===== config.mk =====
export PLATFORM = ihp-sg13g2
export DESIGN_NAME = i2s_apb_regif
export DESIGN_NICKNAME = d
export VERILOG_FILES = /design/src/rtl/ctrl_pkg.sv /design/src/rtl/sync_fifo.sv /design/src/rtl/i2s_apb_regif.sv
export SDC_FILE = /design/constraint.sdc
export NUM_CORES = 1
export LEC_CHECK = 0
export BUFFER_PORTS_ARGS = -buffer_cell sg13g2_buf_2
export CORE_MARGIN = 20
export CORE_UTILIZATION = 40
export DETAILED_ROUTE_END_ITERATION = 8
export GPL_ROUTABILITY_DRIVEN = 0
export RECOVER_POWER = 25
export SYNTH_ARGS = -nofsm -noshare
export SYNTH_HDL_FRONTEND = slang
export SYNTH_SLANG_ARGS = --single-unit
export TNS_END_PERCENT = 20

===== constraint.sdc =====
create_clock -name pclk -period 2.18 [get_ports pclk]
set_input_delay 0.218 -clock pclk [delete_from_list [all_inputs] [get_ports pclk]]
set_output_delay 0.218 -clock pclk [all_outputs]
set_load 0.03 [all_outputs]

===== src/rtl/ctrl_pkg.sv =====
// Shared types and register map for the I2S APB register interface.
// Holds the control word layout, register offsets and STATUS bit positions.
// Pure declarations; no logic.
package ctrl_pkg;

   // Control word handed to the I2S serial core
   typedef struct packed {
      logic [15:0] clk_div;   // serial clock divider
      logic [7:0]  ws_len;    // word-select half period in bit clocks
      logic [4:0]  res_bits;  // sample resolution minus one
      logic        mono;      // single-channel mode
      logic        master;    // drive sck/ws from this side
      logic        tran_en;   // transfer enable
   } OP_t;

   // Byte offsets inside the 16-byte register window
   localparam logic [3:0] REG_CTRL   = 4'h0;
   localparam logic [3:0] REG_TXDATA = 4'h4;
   localparam logic [3:0] REG_RXDATA = 4'h8;
   localparam logic [3:0] REG_STATUS = 4'hC;

   // STATUS bit positions
   localparam int ST_TX_EMPTY   = 0;
   localparam int ST_TX_FULL    = 1;
   localparam int ST_RX_EMPTY   = 2;
   localparam int ST_RX_FULL    = 3;
   localparam int ST_TX_OVF     = 4;
   localparam int ST_RX_OVF     = 5;
   localparam int ST_RX_UDF     = 6;
   localparam int ST_TX_CNT_LSB = 8;
   localparam int ST_RX_CNT_LSB = 16;
   localparam int ST_TX_FLUSH   = 24;
   localparam int ST_RX_FLUSH   = 25;

endpackage


===== src/rtl/sync_fifo.sv =====
// Single-clock FIFO with first-word fall-through head and synchronous flush.
// Latency: a push at edge N is visible on head_dat/empty in cycle N+1.
// Backpressure: push while full and pop while empty are ignored; flush wins over both.
module sync_fifo #(
   parameter int DW    = 32,
   parameter int DEPTH = 8
) (
   input  logic                     clk,
   input  logic                     rst_n,
   input  logic                     push,
   input  logic [DW-1:0]            push_dat,
   input  logic                     pop,
   input  logic                     flush,
   output logic [DW-1:0]            head_dat,
   output logic                     full,
   output logic                     empty,
   output logic [$clog2(DEPTH):0]   count
);
   localparam int AW = $clog2(DEPTH);
   localparam int CW = AW + 1;

   logic [DW-1:0] r_mem [DEPTH];
   logic [AW-1:0] r_wp;
   logic [AW-1:0] r_rp;
   logic [CW-1:0] r_cnt;
   logic          w_push;
   logic          w_pop;

   // Full/empty come from the pre-edge count, so a push to a full FIFO is
   // dropped even when a pop happens in the same cycle.
   assign full     = (r_cnt == CW'(DEPTH));
   assign empty    = (r_cnt == '0);
   assign count    = r_cnt;
   assign head_dat = r_mem[r_rp];
   assign w_push   = push & ~full;
   assign w_pop    = pop & ~empty;

   // Pointer and occupancy tracking; pointers wrap naturally at DEPTH
   always_ff @(posedge clk or negedge rst_n) begin
      if (!rst_n) begin
         r_wp  <= '0;
         r_rp  <= '0;
         r_cnt <= '0;
      end else if (flush) begin
         r_wp  <= '0;
         r_rp  <= '0;
         r_cnt <= '0;
      end else begin
         if (w_push) r_wp <= r_wp + 1'b1;
         if (w_pop)  r_rp <= r_rp + 1'b1;
         case ({w_push, w_pop})
            2'b10:   r_cnt <= r_cnt + 1'b1;
            2'b01:   r_cnt <= r_cnt - 1'b1;
            default: r_cnt <= r_cnt;
         endcase
      end
   end

   // Sample storage; contents survive reset, only pointers are cleared
   always_ff @(posedge clk) begin
      if (w_push) r_mem[r_wp] <= push_dat;
   end

endmodule


===== src/rtl/i2s_apb_regif.sv =====
// APB register window for one I2S channel: CTRL word, TX/RX sample FIFOs, sticky status.
// Latency: accesses take effect at the sampling edge; prdata is registered at that edge.
// Backpressure: none on APB (no wait states); full/empty drop writes/reads and set sticky flags.
module i2s_apb_regif
   import ctrl_pkg::*;
#(
   parameter logic [31:0] ADR_OFFSET = 32'h0,
   parameter int          FIFO_DEPTH = 8
) (
   input  logic        pclk,
   input  logic        preset,
   input  logic        penable,
   input  logic        pwrite,
   input  logic [31:0] paddr,
   input  logic [31:0] pwdata,
   output logic [31:0] prdata,
   output OP_t         OP,
   output logic [31:0] tx_data,
   output logic        tx_valid,
   input  logic        tx_ready,
   input  logic [31:0] rx_data,
   input  logic        rx_valid,
   output logic        tx_empty,
   output logic        rx_full
);
   localparam int CW = $clog2(FIFO_DEPTH) + 1;

   OP_t           r_op;
   logic [31:0]   r_prdata;
   logic          r_tx_ovf;
   logic          r_rx_ovf;
   logic          r_rx_udf;

   logic          w_sel;
   logic          w_wr;
   logic          w_rd;
   logic [3:0]    w_off;
   logic          w_st_wr;
   logic [31:0]   w_clr;
   logic          w_tx_push;
   logic          w_tx_full;
   logic          w_tx_flush;
   logic [CW-1:0] w_tx_cnt;
   logic          w_rx_pop;
   logic          w_rx_empty;
   logic          w_rx_flush;
   logic [CW-1:0] w_rx_cnt;
   logic [31:0]   w_rx_head;
   logic [31:0]   w_status;

   assign w_sel      = penable & (paddr[31:4] == ADR_OFFSET[31:4]);
   assign w_off      = paddr[3:0];
   assign w_wr       = w_sel & pwrite;
   assign w_rd       = w_sel & ~pwrite;
   assign w_st_wr    = w_wr & (w_off == REG_STATUS);
   assign w_clr      = w_st_wr ? pwdata : 32'h0;
   assign w_tx_push  = w_wr & (w_off == REG_TXDATA);
   assign w_tx_flush = w_clr[ST_TX_FLUSH];
   assign w_rx_pop   = w_rd & (w_off == REG_RXDATA);
   assign w_rx_flush = w_clr[ST_RX_FLUSH];

   assign tx_valid = ~tx_empty;
   assign OP       = r_op;
   assign prdata   = r_prdata;

   sync_fifo #(.DW(32), .DEPTH(FIFO_DEPTH)) u_tx_fifo (
      .clk(pclk), .rst_n(preset),
      .push(w_tx_push), .push_dat(pwdata),
      .pop(tx_ready), .flush(w_tx_flush),
      .head_dat(tx_data), .full(w_tx_full), .empty(tx_empty), .count(w_tx_cnt)
   );

   sync_fifo #(.DW(32), .DEPTH(FIFO_DEPTH)) u_rx_fifo (
      .clk(pclk), .rst_n(preset),
      .push(rx_valid), .push_dat(rx_data),
      .pop(w_rx_pop), .flush(w_rx_flush),
      .head_dat(w_rx_head), .full(rx_full), .empty(w_rx_empty), .count(w_rx_cnt)
   );

   // STATUS read image built from pre-edge FIFO and sticky state
   always_comb begin
      w_status                           = 32'h0;
      w_status[ST_TX_EMPTY]              = tx_empty;
      w_status[ST_TX_FULL]               = w_tx_full;
      w_status[ST_RX_EMPTY]              = w_rx_empty;
      w_status[ST_RX_FULL]               = rx_full;
      w_status[ST_TX_OVF]                = r_tx_ovf;
      w_status[ST_RX_OVF]                = r_rx_ovf;
      w_status[ST_RX_UDF]                = r_rx_udf;
      w_status[ST_TX_CNT_LSB +: 8]       = 8'(w_tx_cnt);
      w_status[ST_RX_CNT_LSB +: 8]       = 8'(w_rx_cnt);
   end

   // CTRL register
   always_ff @(posedge pclk or negedge preset) begin
      if (!preset)                             r_op <= '0;
      else if (w_wr && (w_off == REG_CTRL))    r_op <= OP_t'(pwdata);
   end

   // Sticky error flags: a set in the same cycle as a W1C clear wins
   always_ff @(posedge pclk or negedge preset) begin
      if (!preset) begin
         r_tx_ovf <= 1'b0;
         r_rx_ovf <= 1'b0;
         r_rx_udf <= 1'b0;
      end else begin
         r_tx_ovf <= (w_tx_push & w_tx_full)  | (r_tx_ovf & ~w_clr[ST_TX_OVF]);
         r_rx_ovf <= (rx_valid & rx_full)     | (r_rx_ovf & ~w_clr[ST_RX_OVF]);
         r_rx_udf <= (w_rx_pop & w_rx_empty)  | (r_rx_udf & ~w_clr[ST_RX_UDF]);
      end
   end

   // Read data register; unmapped offsets keep the previous value
   always_ff @(posedge pclk or negedge preset) begin
      if (!preset) begin
         r_prdata <= 32'h0;
      end else if (w_rd) begin
         case (w_off)
            REG_CTRL:   r_prdata <= r_op;
            REG_TXDATA: r_prdata <= 32'h0;
            REG_RXDATA: r_prdata <= w_rx_empty ? 32'h0 : w_rx_head;
            REG_STATUS: r_prdata <= w_status;
            default:    r_prdata <= r_prdata;
         endcase
      end
   end

endmodule

======== Word level (Yosys, flattened, before mapping) ========
Memory sizes are Yosys's and may differ from the RTL's.
Cells that the tools add are included.
Widths: inputs -> output; s select.
operators by class
  bitwise operators ....................... 27
  add/subtract/negate cells ............... 8
  multiplexer cells ....................... 19
  reductions and logical operators ........ 13
  eq/ne operators ......................... 9
operators by type and width
  operator             number
  $pmux 32 s4          1
  $mux 32              1
  $logic_not 28->1     1
  $mux 26              1
  $mux 3               8
  $and 1x1->1          16
  $eq 4x4->1 const B   4
  $pmux 4 s2           2
  $add 3x1->3 const B  4
  $logic_not 4->1      3
  $add 4x1->4 const B  2
  $mux 4               2
  $not 1->1            8
  $reduce_bool 2->1    4
  $sub 4x1->4 const B  2
  $reduce_bool 3->1    2
  $eq 2x1->1 const B   2
  $eq 2x2->1 const B   2
  $eq 4x3->1 const B   1
  $mux 1               4
  $reduce_bool 4->1    1
  $or 1x1->1           3
  $reduce_and 2->1     1
  $logic_and 1x1->1    1
word-level totals
  input port bits ......................... 102
  memories ................................ 2
  word-level logic and storage cells ...... 94
  bits in registers ....................... 87
  bits in writable memories ............... 512
  output and inout port bits .............. 99
memories
  name             depth  bits a word  read ports  clocked after memory_dff  write ports  line             source
  u_rx_fifo.r_mem  8      32           1           0                         1            sync_fifo.sv:22  logic [DW-1:0] r_mem [DEPTH];
  u_tx_fifo.r_mem  8      32           1           0                         1            sync_fifo.sv:22

======== Longest topological paths before layout ========
Gate-level depths: netlist of run 1.
  depth after elaboration ................. 8
  depth in mapped cells ................... 10
  gate-level depth less buffers ........... 6

======== Modules after synthesis ========
Synthesis of run 1 repeated with hierarchy kept, for this count alone.
unflattened totals
  cells, all modules ...................... 1839
  area total of the unflattened synthesis .. 50894.4 µm²
modules (own cells, without submodules)
  module                  area each (µm²)  times used  seq. area each (µm²)  cells each
  sync_fifo at u_tx_fifo  22643.7          1           13031.0               784
  sync_fifo at u_rx_fifo  22478.5          1           13031.0               783
  i2s_apb_regif           5772.2           1           3282.2                272

======== Worst setup path after synthesis of run 1 ========
OpenSTA, ideal clock, no wires.
  path kind ............................... input -> register
  start point ............................. input paddr[20]
  end point ............................... memory u_tx_fifo.r_mem[0][10]
  data required time ...................... 2.062 ns
  setup slack ............................. 0.624 ns
  data arrival time ....................... 1.438 ns
  library setup time ...................... 0.118 ns
  path buffers ............................ 4
  stages on the path ...................... 10
  cells stage by stage .................... nor4_2 nand4_1 buf_2 nor4_2 nand3_1 buf_4 or4_1 buf_8 buf_16 mux2_1
on the way
  word-level cells in the longest chain between the ends .. 7
RTL lines
  element                       line                 source
  from (decl)                   i2s_apb_regif.sv:14  input logic [31:0] paddr,
  $logic_not 28->1              i2s_apb_regif.sv:51  assign w_sel = penable & (paddr[31:4] == ADR_OFFSET[31:4]);
  $and 1x1->1                   i2s_apb_regif.sv:51
  $and 1x1->1                   i2s_apb_regif.sv:53  assign w_wr = w_sel & pwrite;
  $and 1x1->1                   i2s_apb_regif.sv:57  assign w_tx_push = w_wr & (w_off == REG_TXDATA);
  $and 1x1->1                   sync_fifo.sv:35      assign w_push = push & ~full;
  $mux 1                        sync_fifo.sv:61      if (w_push) r_mem[r_wp] <= push_dat;
  $mux 1 (implied by the code)  sync_fifo.sv:61
  to (decl)                     sync_fifo.sv:22
No other way between the ends.

======== Final worst setup path of run 1 ========
  start point ............................. register u_tx_fifo.r_rp[0]
  end point ............................... output tx_data[31]
on the way
  word-level cells in the longest chain between the ends .. 1
RTL lines
  element                 line                 source
  from (decl)             sync_fifo.sv:24      logic [AW-1:0] r_rp;
  from (signal assigned)  sync_fifo.sv:50      if (w_pop) r_rp <= r_rp + 1'b1;
  $mem_v2 8x32            --
  to (decl)               i2s_apb_regif.sv:18  output logic [31:0] tx_data,
No other way between the ends.

==> results of run 1 <==
Yosys cell counts (4+ instances only):
library cell / count
o21ai_1: 34
a21oi_1: 19
xnor2_1: 10
mux4_1: 128
nor4_1: 7
nor4_2: 7
buf_8: 15
nor2_1: 29
buf_2: 45
and2_1: 7
nor3_1: 8
xor2_1: 7
nand3_1: 10
nand4_1: 7
mux2_1: 612
dfrbpq_1: 599
buf_16: 9
nand3b_1: 4
inv_1: 10
nor2b_1: 18
nand2_1: 31
buf_1: 143
a22oi_1: 34
buf_4: 7
metrics by stage:
| stage | utilization [%] | TNS, ns | area (um^2) |
|---|---|---|---|
| 2_1_floorplan | - | 0 | 53920 |
| 3_3_place_gp | 44.59 | 0 | 55450 |
| 3_5_place_dp | 44.59 | -0.7687 | 55450 |
| 4_1_cts | 48.13 | 0 | 59850 |
| 5_1_grt | 48.00 | 0 | 59700 |
| 6_report | 48.00 | 0 | 59700 |
power groups by stage:
stage	clock, uW	sequential [uW]	combinational (uW)
after CTS	9840	19200	5650
after detailed placement	0	19400	5610
after global placement	0	19200	5540
after global routing	10200	19400	6010
final	9740	19200	5600
after floorplan	0	18900	4750
cell families after synthesis:
group,after synthesis,share of synthesized area (%)
mux,740,31.83
flops,599,58.44
buf+inv,229,4.708
simple gates,144,2.746
compound gates,90,1.772
xor+xnor,17,0.4914
other cells,1,0.01445
per-layer routing:
metal	track usage [%]	share of wire (%)	wire, um	up-vias
Metal1	-	-	-	8369
Metal2	18.75	51	49710	7438
Metal3	14.24	48	46770	129
Metal4	0	0.91	882	0
Metal5	0	0	0	-
worst register-to-register path, stage by stage, from the launching register on:
cell and delay, ns:
dfrbpq_1 0.23, nor3_1 0.21, a21oi_1 0.29, nand3_1 0.16, or2_1 0.27, buf_1 0.35, mux2_1 0.24
cell type report:
type / count / area share, %
Sequential cell: 599 / 49.16
Multi-Input combinational cell: 991 / 30.95
Clock buffer: 97 / 7.370
Tie cell: 512 / 6.225
Timing Repair Buffer: 427 / 6.200
Inverter: 10 / 0.09118
Clock inverter: 1 / 0.009118
final timing paths:
path	start	end	slack (ns)	depth (start not counted)
setup / recovery	u_tx_fifo.r_rp[0]	tx_data[31]	0.25	5
hold / removal	pwdata[7]	u_tx_fifo.r_mem[7][7]	0.08	2
setup reg to reg	u_rx_fifo.count[1]	u_rx_fifo.r_mem[7][2]	0.31	6
hold reg to reg	prdata[26]	prdata[26]	0.29	2
max in group asynchronous	preset	OP[11]	1.18	4
min in group asynchronous	preset	prdata[13]	0.36	1
flip-flops by register name (all words and copies together), names as in the netlist:
| signal | flops |
|---|---|
| u_rx_fifo.r_mem | 256 |
| u_tx_fifo.r_mem | 256 |
| OP | 32 |
| prdata | 32 |
| u_rx_fifo.count | 4 |
| u_tx_fifo.count | 4 |
| u_rx_fifo.r_rp | 3 |
| u_rx_fifo.r_wp | 3 |
| u_tx_fifo.r_rp | 3 |
| u_tx_fifo.r_wp | 3 |
| r_rx_ovf | 1 |
| r_rx_udf | 1 |
| r_tx_ovf | 1 |
==> metrics, run 1 <==
fillers=6662; max-fanout violation count=1; PnR worst setup slack=0.2495 ns; Max-slew headroom=84.26%; Worst EP arrival=1.71 ns; critical path's top delay family=buffers and inverters; status=complete, but fails checks; Seq pwr share=55.6%; Clock Skew=0.008804 ns; Pint=28460 uW; Tmin final=1.930 ns; post_cts resized=0; crit-path cells=buf_4, buf_4, mux4_1, mux2_1, buf_2; unrepaired setup endpoints after global routing=no; largest cells by area after synthesis=dfrbpq_1, mux2_1, mux4_1; All-Layer GR Usage=8.150%; Psw=6116 uW; die height=394.3 um; #FFs+latches synth=599; final hold violation count=0; PortBufs=200; share of cells above drive strength 1=11.60%; PwrDens=579.2 nW/um^2; post-CTS setup buffers=0; WL final=97360 um; Vias/cell=6.043; VDD IR-drop max=5577 uV; CP peak stage delay=0.37 ns; static leakage=4.468 uW; Hold Crit Class=input port to flop; chip width=394.3 um; max_cap viols=0; Initial Util=40.38%; initial antenna violation count=0; Register Area=29340 um^2; htree depth=4; CP Max Fanout=8; Inst Count DP=2539; Comb pwr share=16.2%; largest net degree at the start of global routing=17; number of top-level pins=201; warnings from Yosys=1; DRC=0; crit end category=output port; Clock Latency Late Sink=0.34 ns; Final Setup Violations=0; core area=124400 um^2; crit path launch type=flop; TritonCTS clock tree=done; hpwl dp=74140 um; Taps Inserted=0; post-route ant nets=0; failing checks=fanout limit; Clock power frac=28.2%; Tcrit/Tclk final=88.55%; Primary FF master, synth=dfrbpq_1; antenna cell count=0; pre-CTS WS=-0.04385 ns; DR WL/cell=36.92 um; vias in the first global route=18.01k; post-synthesis cell count=1820; cell area after synthesis=50210 um^2; top-area cell type share of the netlist area=58.44%; most area-hungry cell type in the Yosys netlist=dfrbpq_1; global-route wire length before repair=144400 um; share of the yosys chip area belonging to registers=58.44%; row cnt=93; Syn Area/Cell=27.59 um^2; most frequent cells in the layout=mux2_1, dfrbpq_1, tiehi; Worst Path Required=1.96 ns; worst-case clock buffer depth=3; area grow syn2layout=18.89%; Setup CP Type=flop to output port; worst hold slack=0.08000 ns; Clock transition at path regs=0.03 ns; Crit path buffers/inverters=3; Sink Count=599; CTS Hold Bufs=0; Pre-antenna DRT Iters=4; drt initial violations=591; FMAX=518.0 MHz; switching share of power=17.69%; Worst Tran Pin Value=0.3947 ns; final slew viol count=0; Non-Filler Instances=2637; die area=155500 um^2; Multi-input gate area=18480 um^2; Pwr Total=34580 uW; most common cell after layout, fill and taps aside=mux2_1; count of cell types in the netlist=34; crit-path most repeated cell=buf_4; DR vias=15.94k; TritonCTS buffer count=92; GRT overflow=0; crit path max-delay cell type=dfrbpq_1; Nets=2735; root buffer cell=buf_16
Power figures use the tool's default switching activity.
==> run 2: changes to the inputs <==
Settings changed: CTS_CLUSTER_SIZE set to 7, GPL_TIMING_DRIVEN set to 0.
==> run 2 against run 1 <==
Effect of this change: the run still ends with fanout limit unresolved; critical path depth grew 6; sequential cell count unchanged; final cell count is 3.5% higher; maximum frequency fell by 7.3%; first-iteration DRC count is 5.4% higher; non-clock buffer count rose by 76; critical endpoint is now u_rx_fifo.r_mem[0][31].
==> metrics, run 2 (synthesis gave the netlist of run 1 again) <==
TritonCTS clock tree=done (unchanged); Pwr Total=36280 uW (was 34580 uW); reg2reg path depth=11 (was 6); TNS Setup=0 ns (unchanged); PwrDens=591.6 nW/um^2 (was 579.2 nW/um^2); core area=124400 um^2 (unchanged); Final Setup Violations=0 (unchanged); initial antenna violation count=2 (was 0); Largest regs=u_rx_fifo.r_mem: 256 flops, u_tx_fifo.r_mem: 256 flops (unchanged); FMAX=480.4 MHz (was 518.0 MHz); Worst R2R Start=u_rx_fifo.count[0] (was u_rx_fifo.count[1]); hold depth=2 (unchanged); Psw=6644 uW (was 6116 uW); worst r2r dst=u_rx_fifo.r_mem[0][31] (was u_rx_fifo.r_mem[7][2]); max-fanout violation count=1 (unchanged); DRC=0 (unchanged); All-Layer GR Usage=9.270% (was 8.150%); Setup CP Type=flop to flop (was flop to output port); Worst EP arrival=2.30 ns (was 1.71 ns); DRT Metal2 WL=57840 um (was 49710 um); worst-case clock buffer depth=3 (unchanged); switching share of power=18.31% (was 17.69%); WL final=112000 um (was 97360 um); Tmin final=2.081 ns (was 1.930 ns); post-CTS setup buffers=0 (unchanged); DR vias=16.79k (was 15.94k); post-route cell area=61330 um^2 (was 59700 um^2); final hold violation count=0 (unchanged); Taps Inserted=0 (unchanged); die area=155500 um^2 (unchanged); max_cap viols=0 (unchanged); number of top-level pins=201 (unchanged); vias in the first global route=18.44k (was 18.01k); Clock Latency Late Sink=0.35 ns (was 0.34 ns); TritonCTS buffer count=103 (was 92); crit path launch type=flop (unchanged); PnR worst setup slack=0.09861 ns (was 0.2495 ns); antenna cell count=0 (unchanged); Vias/cell=6.152 (was 6.043); Seq pwr share=52.7% (was 55.6%); Hold Crit Class=input port to flop (unchanged); die height=394.3 um (unchanged); row cnt=93 (unchanged); drt initial violations=623 (was 591); Worst Tran Pin Value=0.8761 ns (was 0.3947 ns); Clock power frac=30.5% (was 28.2%); htree depth=4 (unchanged); hpwl dp=88010 um (was 74140 um); static leakage=4.407 uW (was 4.468 uW); WL Metal3=52680 um (was 46770 um); post-route ant nets=0 (unchanged); pre-CTS WS=-0.1671 ns (was -0.04385 ns); Clock Skew=0.007125 ns (was 0.008804 ns); fillers=6554 (was 6662); Pre-antenna DRT Iters=7 (was 4); Comb pwr share=16.8% (was 16.2%); chip width=394.3 um (unchanged); GRT overflow=0 (unchanged); worst hold slack=0.07723 ns (was 0.08000 ns); failing checks=fanout limit (unchanged); unrepaired setup endpoints after global routing=no (unchanged); Hold Startpoint=pwdata[11] (was pwdata[7]); Nets=2822 (was 2735); global-route wire length before repair=159600 um (was 144400 um); reg2reg setup slack=0.1 ns (was 0.31 ns); DR WL/cell=41.03 um (was 36.92 um); share of cells above drive strength 1=10.19% (was 11.60%); PortBufs=134 (was 200); most common cell after layout, fill and taps aside=mux2_1 (unchanged); Clock transition at path regs=0.02 ns (was 0.03 ns); Max-slew headroom=65.06% (was 84.26%); Metal4 Wirelength=1235 um (was 882 um); hold path endpoint=u_tx_fifo.r_mem[7][11] (was u_tx_fifo.r_mem[7][7]); Sink Count=599 (unchanged); VDD IR-drop max=6593 uV (was 5577 uV); Initial Util=40.38% (unchanged); most frequent cells in the layout=mux2_1, dfrbpq_1, tiehi (unchanged); DP Area=56230 um^2 (was 55450 um^2); Worst Path Required=2.40 ns (was 1.96 ns); crit end category=flop (was output port); final slew viol count=0 (unchanged); root buffer cell=buf_16 (unchanged); Pint=29630 uW (was 28460 uW); largest net degree at the start of global routing=17 (unchanged); Tcrit/Tclk final=95.48% (was 88.55%); area grow syn2layout=22.14% (was 18.89%); status=complete, but fails checks (unchanged); CP Max Fanout=8 (unchanged)
## run 2: final cells by class
type / instances / area, um^2 / share of cell area [%]
Clock buffer: 114 / 5149 / 8.396
Inverter: 10 / 54.43 / 0.08875
Sequential cell: 599 / 29340 / 47.85
Tie cell: 512 / 3716 / 6.059
Timing Repair Buffer: 284 / 2290 / 3.734
Multi-Input combinational cell: 991 / 18490 / 30.14
Buffer: 219 / 2288 / 3.731
## run 2: repair_timing
item	in CTS	in global routing
endpoints found under the setup margin	48	55
hold buffers	0	0
resized for setup	20	13
## run 2: worst max-delay path, cell delays in order (launching register included)
cell and delay [ns]:
dfrbpq_1 0.17, buf_2 0.07, buf_1 0.16, nor3_1 0.11
and2_1 0.09, buf_1 0.13, nand2b_1 0.17, nor4_1 0.16
buf_1 0.22, buf_2 0.16, buf_1 0.27, mux2_1 0.23
## run 2: per-layer routing
layer | share of wire, % | GRT usage, % | vias up
Metal1 | - | - | 8564
Metal2 | 52 | 21.74 | 8039
Metal3 | 47 | 15.77 | 178
Metal4 | 1.1 | 0.04586 | 8
Metal5 | 0.19 | 0.05038 | -
## run 2: through the flow
| stage | util (%) | instances |
|---|---|---|
| finish | 49.32 | 2729 |
| detailed placement | 45.21 | 2615 |
| CTS | 49.40 | 2729 |
| global placement | 44.34 | 2465 |
| floorplan | - | 2331 |
| global route | 49.32 | 2729 |
## run 2: worst max path at each step
stage,start,end,slack (ns),cells after the start
3_5_place_dp,paddr[17],u_tx_fifo.r_mem[1][2],-0.17,11
3_3_place_gp,paddr[17],u_tx_fifo.r_mem[1][21],0.19,10
2_1_floorplan,paddr[20],u_tx_fifo.r_mem[0][10],0.62,10
5_1_grt,u_rx_fifo.count[0],u_rx_fifo.r_mem[0][26],0.004,11
4_1_cts,u_tx_fifo.r_rp[0],tx_data[9],0.03,6
6_report,u_rx_fifo.count[0],u_rx_fifo.r_mem[0][31],0.1,11
## run 2: power by group through the flow
stage	Sequential (uW)	Combinational (uW)	Clock, uW
global placement	19100	5700	0
global route	19300	6470	11600
finish	19100	6090	11100
CTS	19100	6070	11100
floorplan	18900	4750	0
detailed placement	19200	6020	0
==> run 3: changes to the inputs <==
==> constraint.sdc (replaced) <==
create_clock -name pclk -period 2.18 [get_ports pclk]
set_input_delay 0.109 -clock pclk [delete_from_list [all_inputs] [get_ports pclk]]
set_output_delay 0.109 -clock pclk [all_outputs]
set_load 0.03 [all_outputs]
==> run 3 against run 2 <==
Effect of this change: the flow still finishes with violations (fanout limit); clock power about the same; hold slack worse by 0.035 ns; maximum frequency decreased by 0.66%; sequential share of layout area is 0.22 points lower; utilization up 0.23 points; count of clock-buffer cells in the layout unchanged; sequential cell count did not move; first-iteration DRC count decreased by 1.1%; cell area rose by 0.46%; combinational power hardly changed; wire length about the same; final cell count increased by 0.81%; largest power group unchanged; highest routed layer unchanged.
==> metrics, run 3 (synthesis gave the netlist of run 1 again) <==
post-CTS setup buffers=0 (unchanged); number of top-level pins=201 (unchanged); GRT overflow=0 (unchanged); most common cell after layout, fill and taps aside=mux2_1 (unchanged); reg2reg setup slack=0.10 ns (was 0.1 ns); VDD IR-drop max=6597 uV (was 6593 uV); TritonCTS buffer count=103 (unchanged); WL final=112000 um (about the same); row cnt=93 (unchanged); Clock transition at path regs=0.02 ns (about the same); Clock Latency Late Sink=0.34 ns (was 0.35 ns); final hold violation count=0 (unchanged); Nets=2844 (was 2822); global-route wire length before repair=159900 um (was 159600 um); htree depth=4 (unchanged); share of cells above drive strength 1=9.960% (was 10.19%); crit end category=flop (unchanged); Worst R2R Start=u_rx_fifo.count[0] (unchanged); fin util=49.54% (was 49.32%); unrepaired setup endpoints after global routing=no (unchanged); WL Metal3=52620 um (was 52680 um); DRC=0 (unchanged); max-fanout violation count=1 (unchanged); initial antenna violation count=0 (was 2); final slew viol count=0 (unchanged); Tmin final=2.095 ns (was 2.081 ns); hpwl dp=88010 um (unchanged); Taps Inserted=0 (unchanged); Max-slew headroom=65.08% (was 65.06%); Tcrit/Tclk final=96.11% (was 95.48%); post-route cell area=61610 um^2 (was 61330 um^2); most frequent cells in the layout=mux2_1, dfrbpq_1, tiehi (unchanged); crit path launch type=input port (was flop); Pre-antenna DRT Iters=5 (was 7); post-route ant nets=0 (unchanged); All-Layer GR Usage=9.275% (was 9.270%); vias in the first global route=18.55k (was 18.44k); worst setup path end=u_tx_fifo.r_mem[2][1] (was u_rx_fifo.r_mem[0][31]); DRT Metal2 WL=57710 um (was 57840 um); die height=394.3 um (unchanged); TritonCTS clock tree=done (unchanged); root buffer cell=buf_16 (unchanged); PwrDens=588.9 nW/um^2 (was 591.6 nW/um^2); PortBufs=134 (unchanged); Worst Tran Pin Value=0.8755 ns (was 0.8761 ns); worst r2r dst=u_rx_fifo.r_mem[0][31] (unchanged); Final Setup Violations=0 (unchanged); core area=124400 um^2 (unchanged); CP Max Fanout=8 (unchanged); static leakage=4.393 uW (was 4.407 uW); Worst Setup SP=paddr[17] (was u_rx_fifo.count[0]); area grow syn2layout=22.70% (was 22.14%); Initial Util=40.38% (unchanged); DR vias=16.81k (was 16.79k); Setup CP Type=input port to flop (was flop to flop); Hold Crit Class=input port to flop (unchanged); max_cap viols=0 (unchanged); Worst EP arrival=2.31 ns (was 2.30 ns); Worst Path Required=2.40 ns (about the same); DP Area=56230 um^2 (unchanged); failing checks=fanout limit (unchanged); Pwr Total=36280 uW (about the same); DR WL/cell=40.71 um (was 41.03 um); Metal4 Wirelength=1470 um (was 1235 um); die area=155500 um^2 (unchanged); antenna cell count=0 (unchanged); reg2reg path depth=11 (unchanged); Clock Skew=0.007355 ns (was 0.007125 ns); Largest regs=u_rx_fifo.r_mem: 256 flops, u_tx_fifo.r_mem: 256 flops (unchanged); chip width=394.3 um (unchanged); Vias/cell=6.110 (was 6.152); TNS Setup=0 ns (unchanged); drt initial violations=616 (was 623); worst-case clock buffer depth=3 (unchanged); largest net degree at the start of global routing=17 (unchanged); FMAX=477.3 MHz (was 480.4 MHz); status=complete, but fails checks (unchanged); Sink Count=599 (unchanged)
-- run 3: changes by cell type in the layout (fill, tap and decap cells not counted), sizes merged --
cell,previous run,this run
dlygate4sd3,0,22
-- run 3: report_power, final --
group          switching [uW]  total, uW  internal [uW]
sequential                821      19100          18300
combinational            2290       6090           3790
clock                    3530      11100           7540
total                    6640      36300          29600
-- run 3: worst min-delay path by stage --
| stage | startpoint | endpoint | slack, ns | depth (start not counted) |
|---|---|---|---|---|
| floorplan | preset | OP[0] | 0.21 | 0 |
| global placement | prdata[12] | prdata[12] | 0.27 | 2 |
| detailed placement | prdata[14] | prdata[14] | 0.28 | 2 |
| CTS | pwdata[20] | u_tx_fifo.r_mem[7][20] | 0.002 | 2 |
| global route | pwdata[20] | u_tx_fifo.r_mem[7][20] | 0.004 | 2 |
| finish | pwdata[20] | u_tx_fifo.r_mem[7][20] | 0.04 | 2 |
-- run 3: final cells by class --
type / instances / area [um^2]
Tie cell: 512 / 3716
Inverter: 10 / 54.43
Timing Repair Buffer: 306 / 2604
Fill cell: 6554 / 62750
Buffer: 219 / 2268
Multi-Input combinational cell: 991 / 18480
Sequential cell: 599 / 29340
Clock buffer: 114 / 5149
-- run 3: metal layers --
layer	GRT usage [%]	vias to the layer above	part of all wire, %
Metal1	-	8606	-
Metal2	21.74	8030	52
Metal3	15.79	169	47
Metal4	0.04586	4	1.3
Metal5	0.05038	-	0.17
-- run 3: timing repair --
action / 4_1_cts / 5_1_grt
gates resized for setup: 13 / 13
hold endpoints to repair: 24 / 0
setup endpoints to repair: 42 / 60
hold buffers: 22 / 0
-- run 3: metrics by stage --
| step | std cells | setup slack, ns | hold WS, ns |
|---|---|---|---|
| floorplan | 2331 | 0.7180 | 0.2060 |
| global placement | 2465 | 0.2893 | 0.2745 |
| detailed placement | 2615 | -0.1211 | 0.2776 |
| CTS | 2751 | 0.01109 | 0.001625 |
| global route | 2751 | 0.003684 | 0.003976 |
| finish | 2751 | 0.08482 | 0.04266 |
-- run 3: critical path, cell delays in order --
cell	delay, ns
buf_2	0.06
nor4_1	0.15
nand4_1	0.27
buf_1	0.19
nor4_1	0.31
nand3_1	0.14
buf_1	0.20
or4_1	0.22
buf_8	0.11
buf_16	0.08
buf_1	0.26
mux2_1	0.21
